### src/rtl/seq_shift_add_multiplier.sv
// Sequential unsigned shift-and-add multiplier: one adder, an iteration counter and a
// three-state FSM behind a start/done handshake. product = a * b after WIDTH steps.
module seq_shift_add_multiplier #(
   parameter int WIDTH = 10,
   parameter int CNT_W = 4
) (
   input  logic                 clock,
   input  logic                 reset,
   input  logic                 start,
   input  logic [WIDTH-1:0]     a,
   input  logic [WIDTH-1:0]     b,
   output logic                 ready,
   output logic                 busy,
   output logic                 done,
   output logic [2*WIDTH-1:0]   product
);

   typedef enum logic [1:0] {
      S_IDLE = 2'd0,
      S_CALC = 2'd1,
      S_DONE = 2'd2
   } state_t;

   localparam logic [CNT_W-1:0] LAST_CNT = CNT_W'(WIDTH - 1);

   state_t                 state_r;
   state_t                 state_s;
   logic [WIDTH-1:0]       mcand_r;
   logic [2*WIDTH:0]       p_r;
   logic [CNT_W-1:0]       cnt_r;
   logic [2*WIDTH-1:0]     product_r;
   logic                   ready_r;
   logic                   busy_r;
   logic                   done_r;

   logic                   load_s;
   logic                   step_s;
   logic                   last_s;
   logic [WIDTH:0]         upper_s;
   logic [2*WIDTH:0]       p_step_s;

   // One shift-add step: the accumulator keeps its carry, so the shift never loses a bit.
   always_comb begin
      upper_s  = p_r[2*WIDTH:WIDTH];
      p_step_s = p_r;
      if (p_r[0]) begin
         upper_s = p_r[2*WIDTH:WIDTH] + {1'b0, mcand_r};
      end else begin
         upper_s = p_r[2*WIDTH:WIDTH];
      end
      p_step_s = {1'b0, upper_s, p_r[WIDTH-1:1]};
   end

   // Next-state and datapath control decode.
   always_comb begin
      state_s = state_r;
      load_s  = 1'b0;
      step_s  = 1'b0;
      last_s  = 1'b0;
      case (state_r)
         S_IDLE: begin
            if (start) begin
               state_s = S_CALC;
               load_s  = 1'b1;
            end else begin
               state_s = S_IDLE;
            end
         end
         S_CALC: begin
            step_s = 1'b1;
            if (cnt_r == LAST_CNT) begin
               state_s = S_DONE;
               last_s  = 1'b1;
            end else begin
               state_s = S_CALC;
            end
         end
         S_DONE: begin
            state_s = S_IDLE;
         end
         default: begin
            state_s = S_IDLE;
         end
      endcase
   end

   // State register with handshake outputs registered from the next state.
   always_ff @(posedge clock) begin
      if (reset) begin
         state_r <= S_IDLE;
         ready_r <= 1'b1;
         busy_r  <= 1'b0;
         done_r  <= 1'b0;
      end else begin
         state_r <= state_s;
         ready_r <= (state_s == S_IDLE);
         busy_r  <= (state_s == S_CALC) || (state_s == S_DONE);
         done_r  <= (state_s == S_DONE);
      end
   end

   // Operand capture, iteration and result register.
   always_ff @(posedge clock) begin
      if (reset) begin
         mcand_r   <= '0;
         p_r       <= '0;
         cnt_r     <= '0;
         product_r <= '0;
      end else if (load_s) begin
         mcand_r   <= a;
         p_r       <= {{(WIDTH+1){1'b0}}, b};
         cnt_r     <= '0;
         product_r <= '0;
      end else if (step_s) begin
         p_r   <= p_step_s;
         cnt_r <= cnt_r + {{(CNT_W-1){1'b0}}, 1'b1};
         if (last_s) begin
            product_r <= p_step_s[2*WIDTH-1:0];
         end else begin
            product_r <= product_r;
         end
      end else begin
         mcand_r   <= mcand_r;
         p_r       <= p_r;
         cnt_r     <= cnt_r;
         product_r <= product_r;
      end
   end

   assign ready   = ready_r;
   assign busy    = busy_r;
   assign done    = done_r;
   assign product = product_r;

endmodule

### config.mk
export PLATFORM = ihp-sg13g2
export DESIGN_NAME = seq_shift_add_multiplier
export DESIGN_NICKNAME = d
export VERILOG_FILES = /design/src/rtl/seq_shift_add_multiplier.sv
export SDC_FILE = /design/constraint.sdc
export NUM_CORES = 1
export LEC_CHECK = 0
export BUFFER_PORTS_ARGS = -buffer_cell sg13g2_buf_2
export CAP_MARGIN = 0
export CORE_MARGIN = 18
export CORE_UTILIZATION = 40
export CTS_CLUSTER_DIAMETER = 50
export DETAILED_ROUTE_END_ITERATION = 8
export PLACE_DENSITY_LB_ADDON = 0.1
export SYNTH_ARGS = -nofsm -noshare
export SYNTH_HDL_FRONTEND = slang
export SYNTH_SLANG_ARGS = --single-unit
export TNS_END_PERCENT = 100
### constraint.sdc
create_clock -name clock -period 1.9 [get_ports clock]
set_input_delay 0.38 -clock clock [delete_from_list [all_inputs] [get_ports clock]]
set_output_delay 0.38 -clock clock [all_outputs]
set_load 0.005 [all_outputs]
== Yosys cells after proc, flatten, opt, wreduce, memory -nomap -nowiden ==
Cells that the tools add are included.
Operators by class
  add/subtract/negate cells: 2
  equal/unequal tests: 4
  multiplexer cells: 11
  reduce and logical (&&, ||, !) cells: 6
Operator list (number)
  10-bit two-way mux: 2
  10-bit by 10-bit adder with 11-bit output: 1
  11-bit two-way mux: 1
  1-bit two-way mux: 6
  4-bit by 1-bit adder with 4-bit output (second input constant): 1
  2-bit by 1-bit equality test with 1-bit output (second input constant): 2
  4-bit equality test (second input constant): 1
  2-bit logical NOT: 2
  2-bit case mux with 2 select lines: 1
  2-bit equality test (second input constant): 1
  2-bit two-way mux: 1
  2-bit AND reduction: 1
  2-bit nonzero test: 1
  2-bit OR reduction: 1
  1-bit logical OR: 1
Storage, ports and cells
  register bits after elaboration: 59
  bits of input ports: 23
  output and inout port bits: 23
  word-level logic and storage cells: 32

== Depth between registers and ports, before layout ==
Gate-level depths: netlist of run 1.
  depth after elaboration: 5
  mapped depth: 8
  depth with buffers taken out: 7

== Least setup slack after synthesis of run 1 ==
OpenSTA, ideal clock, no wires.
  path type: flip-flop to flip-flop
  from: reg p_r[10]
  to: reg p_r[15]
  setup time: 0.124 ns
  arrival time: 1.229 ns
  data required time: 1.776 ns
  setup slack: 0.547 ns
  cell stages (with the launch flop): 9
  buffers on the path: 1
  period minus slack after synthesis: 1.353 ns
  cell sequence: dfrbpq_1 > a22oi_1 > o21ai_1 > a221oi_1 > buf_4 > a221oi_1 > mux2_1 > xor2_1 > a21oi_1
Between the ends
  longest elaborated chain between the ends: 2
RTL lines
  start: declaration: line 29  | logic [2*WIDTH:0] p_r;
  start signal: assignment: line 111  | p_r <= {{(WIDTH+1){1'b0}}, b};
  start signal: assignment: line 115  | p_r <= p_step_s;
  start signal: assignment: line 124  | p_r <= p_r;
  10-bit by 10-bit adder with 11-bit output: line 47  | upper_s = p_r[2*WIDTH:WIDTH] + {1'b0, mcand_r};
  11-bit two-way mux: line 46  | if (p_r[0]) begin
Every way passes these cells.
A chain may end at the register's enable or synchronous reset.

== Final worst setup path of run 1 ==
Ends and elaborated chain as after synthesis.

==> results of run 1 <==
-- cells in the final DEF, fill, tap and decap left out, drive strengths merged --
| master | n |
|---|---|
| or2 | 3 |
| xor2 | 8 |
| inv | 25 |
| and2 | 5 |
| dfrbpq | 58 |
| o21ai | 18 |
| and3 | 1 |
| buf | 89 |
| mux2 | 12 |
| xnor2 | 11 |
| or3 | 3 |
| a21o | 5 |
| nor2b | 4 |
| a221oi | 6 |
| nand2b | 7 |
| nand3 | 9 |
| nand2 | 66 |
| a22oi | 13 |
| nor3 | 8 |
| nor4 | 6 |
| a21oi | 39 |
| tiehi | 58 |
| nand4 | 2 |
| nor2 | 35 |
-- area by class of cell --
cell class	instances	area, um^2	share of cell area
Clock inverter	6	32.66	0.004728
Timing Repair Buffer	72	604.2	0.08747
Inverter	19	103.4	0.01497
Tie cell	58	420.9	0.06094
Sequential cell	58	2841	0.4113
Clock buffer	17	391.9	0.05674
Multi-Input combinational cell	261	2513	0.3638
-- layer usage --
metal / track usage / vias up / part of all wire / wire [um]
Metal5: 0 / - / 0 / 0
Metal4: 0 / 0 / 0.019 / 208
Metal2: 0.1640 / 1222 / 0.53 / 5838
Metal3: 0.1055 / 41 / 0.45 / 4888
Metal1: - / 1462 / - / -
-- kinds of logic (layout without fill, tap and decap cells) --
logic type,count (synthesis),after routing,share of synthesized area
other,1,58,0.001287
XOR/XNOR,19,19,0.04889
AND/OR/NAND/NOR,149,149,0.2146
buffers and inverters,38,114,0.04954
multiplexers,12,12,0.03860
flip-flops,58,58,0.5037
AO/OA/AOI/OAI,81,81,0.1434
-- stage by stage --
step	instances	power [uW]
6_report	491	2894
2_1_floorplan	415	1842
5_1_grt	491	2996
3_5_place_dp	468	1899
4_1_cts	491	2916
3_3_place_gp	468	1899
-- registers in the layout, summed over array words and instances, names as in the netlist --
| signal | count |
|---|---|
| p_r | 20 |
| mcand_r | 10 |
| cnt_r | 4 |
| state_r | 2 |
| product | 20 |
| busy | 1 |
| ready | 1 |
-- worst max path at each step --
stage | startpoint | to | slack [ps]
floorplan | p_r[10] | p_r[15] | 550
global placement | p_r[10] | p_r[19] | 340
detailed placement | p_r[10] | p_r[15] | 340
CTS | p_r[10] | p_r[15] | 330
global route | p_r[10] | p_r[15] | 160
finish | p_r[10] | p_r[15] | 320
-- power breakdown --
part | total (uW) | switching [uW] | internal (uW)
clock | 1010 | 367 | 642
sequential | 1720 | 23.4 | 1690
combinational | 166 | 99.7 | 66.6
-- worst reg2reg max path: cells and delay by family, from the launching register on --
family,cells,stage delay [ps]
muxes,1,240
xor gates and xnor gates,1,110
AOI/OAI and AO/OA,5,890
DFF,1,210
==> metrics.md, run 1 <==
| Metric | Value |
|---|---|
| Fmax | 631.6 MHz |
| Critical-path maximum fanout | 4 |
| Worst R2R Start | p_r[10] |
| Fraction of layout cells with a size suffix above 1 | 0.1303 |
| Antenna violations before repair | 0 |
| Peak supply drop | 0.005251 V |
| Crit-path cells | a22oi_1, o21ai_1, a221oi_1, a221oi_1, mux2_1, xor2_1, a21oi_1 |
| Final core occ | 0.4992 |
| Initial DRC Count | 76 |
| PwrDens | 419.0 nW/um^2 |
| First-pass GRT wire length | 17760 um |
| Status | complete, but fails checks |
| Synthesized instance count | 358 |
| Die X | 154.8 um |
| Synth top cells by count | nand2_1 (66), dfrbpq_1 (58), a21oi_1 (39) |
| Final net count | 510 |
| Synth Flop Type | dfrbpq_1 |
| # port buffers | 45 |
| Final worst-path cycle share | 0.8333 |
| Slowest cell delay on critical path | 350 ps |
| Final Cell Area | 6907 um^2 |
| Gr ovfl total | 0 |
| Initial Utilization | 0.4077 |
| Failing checks | max-fanout violations |
| Via/cell ratio | 5.550 |
| DIE AREA | 23950 um^2 |
| Post-placement cell area | 6483 um^2 |
| Worst path depth | 7 |
| Dpl hpwl | 8544 um |
| Hold/Removal Path Class | in -> reg |
| Final Hold Viols | 0 |
| CTS Hold Bufs | 0 |
| Yosys top cell area share | 0.5037 |
| Reg-to-reg slack, setup | 320 ps |
| CP Data Required Time | 2100 ps |
| DRC viols | 0 |
| Clock sink count | 58 |
| Drt pass-1 iters | 4 |
| R2R depth | 7 |
| Vias in the first global route | 2819 |
| Final TNS setup | 0 ps |
| DR WL/cell | 22.27 um |
| Biggest area consumer among synthesized cells | dfrbpq_1 |
| WHS | 216.1 ps |
| Placer Congestion | 0.4703 |
| Most used cell, CP | a221oi_1 |
| Post-synthesis sequential area ratio | 0.5037 |
| Pre-CTS setup slack | 340.4 ps |
| Hold EP | mcand_r[9] |
| WL final | 10940 um |
| Most frequent cell after synthesis | nand2_1 |
| H-tree levels | 4 |
| CP max stage cell | a221oi_1 |
| Hold Crit Start | reset |
| Post-CTS Setup Inserts | 0 |
| Final ANT Viol Nets | 0 |
| # diodes | 0 |
| Arr. time, crit path | 1780 ps |
| Cell family with most CP delay | compound AO/OA/AOI/OAI gates |
| Synthesized area per cell | 15.76 um^2 |
| CTS tree | done |
| Core area | 13840 um^2 |
| Critical setup path kind | reg -> reg |
| Cell variety after synth | 29 |
| Die Y-Extent | 154.8 um |
| Worst-path clk slew | 30 ps |
| Clock latency on the worst-skew pair | 330 ps |
| Root cell of the clock tree | buf_4 |
| Tapcells | 0 |
| Total CTS buffers | 17 |
| Vias | 2725 |
| Pin count of the biggest net entering global routing | 17 |
| Max-fanout violation count | 1 |
| Worst R2R End | p_r[15] |
| Post-CTS sizing | 0 |
| Total of max-cap violations | 0 |
| CP Launch Type | flip-flop |
| Worst-margin pin slew | 346.2 ps |
| Final Slew Violations | 0 |
| I/O pins | 46 |
| Relative slew margins | 0.8619 |
| Crit path buf inv count | 0 |
| Clock Skew | 7.126 ps |
| Synth Register Bits | 58 |
| Top post-synthesis cells by area | dfrbpq_1 (50%), nand2_1 (8.5%), a21oi_1 (6.3%), nor2_1 (4.5%), mux2_1 (3.9%) |
| Clock Tree Buf Depth | 2 |
| Endpoints failing setup | 0 |
| CP endpoint kind | flip-flop |
| Hold path depth | 2 |
| GRT Resource Usage Total | 0.06568 |
| Fin worst setup slack | 316.8 ps |
| Number of fill cells | 854 |
| Row count | 31 |
| Static Leak | 0.4547 uW |
| Mapped Area | 5641 um^2 |
| Area Overhead vs Synth | 22.45% |
| RSZ-0062 raised after global routing | no |
| Synth warnings | 1 |
| Crit path time final | 1583 ps |
Power figures use the tool's default switching activity.
==> inputs of run 2 (changes only) <==
- clock period: 1.9 -> 1.5 ns (I/O delays scaled with it)
==> run 2 against run 1 <==
The run still ends with max-fanout violations unresolved. Via count up 0.81%. Combinational power up 30%. Clock power up 26%. Count of clock-buffer cells in the layout unchanged. Cell count up 2.4%. Die area unchanged. Register-to-register slack worse by 270 ps. Utilization up 0.94 points. Fmax up 9.2%. First-iteration DRC count up 80%. Non-clock buffer count up 12. Clock skew down 3.6 ps. Highest routed layer is now Metal5.
==> metrics.md, run 2 (same netlist as run 1, synthesis figures left out) <==
| Metric | Value |
|---|---|
| Total CTS buffers | 17 (unchanged) |
| Final worst-path cycle share | 0.9669 (+0.1336) |
| Worst-margin pin slew | 318.6 ps (-27.59 ps) |
| CTS tree | done |
| Final Slew Violations | 0 (unchanged) |
| CP endpoint kind | flip-flop |
| Placer Congestion | 0.4682 (-0.45%) |
| Endpoints failing setup | 0 (unchanged) |
| Fraction of layout cells with a size suffix above 1 | 0.1551 (+0.02472) |
| Clock Skew | 3.570 ps (-3.556 ps) |
| Dpl hpwl | 8527 um (-0.20%) |
| Most frequent cells in the layout | nand2_1 (66), tiehi (58), dfrbpq_1 (52) |
| RSZ-0062 raised after global routing | yes |
| Die Y-Extent | 154.8 um (unchanged) |
| DIE AREA | 23950 um^2 (unchanged) |
| Vias in the first global route | 2793 (-0.92%) |
| PwrDens | 520.5 nW/um^2 (+24%) |
| Seq pwr share | 0.595 (about the same) |
| Peak supply drop | 0.004405 V (-16%) |
| CTS Hold Bufs | 0 (unchanged) |
| Die X | 154.8 um (unchanged) |
| Crit path time final | 1450 ps (-132.9 ps) |
| Hold/Removal Path Class | in -> reg |
| H-tree levels | 4 (unchanged) |
| Antenna violations before repair | 0 (unchanged) |
| Relative slew margins | 0.8729 (+0.01100) |
| Clock sink count | 58 (unchanged) |
| Status | complete, but fails checks |
| Final Power | 3663 uW (+27%) |
| I/O pins | 46 (unchanged) |
| Clock power share | 0.346 (-0.003) |
| Pin count of the biggest net entering global routing | 17 (unchanged) |
| Tapcells | 0 (unchanged) |
| Total of max-cap violations | 0 (unchanged) |
| Pint | 3050 uW (+27%) |
| Logic gate share of total power | 0.059 (+0.002) |
| Switch share | 0.1673 (-0.002147) |
| Initial DRC Count | 137 (+80%) |
| Worst-path clk slew | 30 ps (about the same) |
| Gr ovfl total | 0 (unchanged) |
| CP Launch Type | flip-flop |
| Fin worst setup slack | 49.64 ps (-267.1 ps) |
| Critical setup path kind | reg -> reg |
| Final net count | 522 (+2.4%) |
| Clock Tree Buf Depth | 2 (unchanged) |
| Final Cell Area | 7038 um^2 (+1.9%) |
| DRC viols | 0 (unchanged) |
| Most common cell after layout, fill and taps aside | nand2_1 |
| Drt pass-1 iters | 4 (unchanged) |
| Final Hold Viols | 0 (unchanged) |
| Root cell of the clock tree | buf_4 |
| Sw power | 612.8 uW (+25%) |
| Max-fanout violation count | 1 (unchanged) |
| First-pass GRT wire length | 17090 um (-3.7%) |
| Initial Utilization | 0.4077 (unchanged) |
| Critical-path maximum fanout | 5 (+1) |
| CP Data Required Time | 1700 ps (-400 ps) |
| Row count | 31 (unchanged) |
| # port buffers | 45 (unchanged) |
| GRT Resource Usage Total | 0.06392 (-0.001754) |
| Final ANT Viol Nets | 0 (unchanged) |
| Pre-CTS setup slack | 25.43 ps (-314.9 ps) |
| Static Leak | 0.4496 uW (-1.1%) |
| # diodes | 0 (unchanged) |
| Vias | 2747 (+0.81%) |
| Arr. time, crit path | 1650 ps (-130 ps) |
| DR WL/cell | 22.01 um (-1.2%) |
| Area Overhead vs Synth | 24.77% |
| WL final | 11070 um (+1.2%) |
| Via/cell ratio | 5.461 (-1.6%) |
| Clock latency on the worst-skew pair | 330 ps (about the same) |
| Final TNS setup | 0 ps (unchanged) |
| Core area | 13840 um^2 (unchanged) |
| Failing checks | max-fanout violations |
| Fmax | 689.5 MHz (+9.2%) |
| Post-placement cell area | 6505 um^2 (+0.34%) |
## run 2: changes by cell type in the layout (fill, tap and decap cells not counted)
cell | previous run | this run
a21oi_1 | 39 | 38
buf_2 | 45 | 50
a21oi_2 | 0 | 1
nor4_1 | 5 | 4
dfrbpq_1 | 58 | 52
buf_1 | 27 | 34
nor3_1 | 8 | 7
dfrbpq_2 | 0 | 6
nor3_2 | 0 | 1
nor4_2 | 1 | 2
## run 2: routing by layer
layer / vias up / routed length, um / track usage
Metal1: 1492 / - / -
Metal3: 52 / 4927 / 0.1062
Metal2: 1201 / 5870 / 0.1550
Metal5: - / 2 / 0
Metal4: 2 / 270 / 0
## run 2: repair_timing
action                     in CTS  in global routing
resized for setup               0                 10
setup endpoints to repair       0                 11
setup buffers                   0                 10
## run 2: critical path, stage by stage (launching register included)
cell	delay [ps]
dfrbpq_2	190
a22oi_1	140
o21ai_1	110
a221oi_1	220
buf_2	160
buf_1	80
o21ai_1	70
mux2_1	150
xor2_1	120
a21oi_1	80
## run 2: power by group through the flow
| stage | clock (uW) | combinational [uW] | sequential (uW) |
|---|---|---|---|
| after global placement | 0 | 208 | 2200 |
| after floorplan | 0 | 146 | 2190 |
| after detailed placement | 0 | 209 | 2200 |
| final | 1270 | 216 | 2180 |
| after CTS | 1300 | 210 | 2180 |
| after global routing | 1380 | 243 | 2180 |
## run 2: final cells by class
cell class	instances	area, um^2
fillers	838	6799
flip-flops and latches	58	2852
multi-input cells	261	2537
repair buffers	84	700.4
tie cells	58	420.9
clock buffers	17	391.9
inverters	19	103.4
clock inverters	6	32.66
## run 2: final timing paths
kind	from	end	slack (ps)	cells after the start
min reg2reg	product[17]	product[17]	280	2
min	a[8]	mcand_r[8]	140	3
max	mcand_r[1]	product[16]	50	9
max reg2reg	mcand_r[1]	product[16]	50	9
## run 2: through the flow
step / instances / hold WS [ps] / utilization
finish: 503 / 142.7 / 0.5087
global route: 503 / 113.8 / 0.5087
CTS: 493 / 128.9 / 0.5008
global placement: 470 / 274.2 / 0.4701
floorplan: 415 / 270.1 / -
detailed placement: 470 / 278.2 / 0.4701
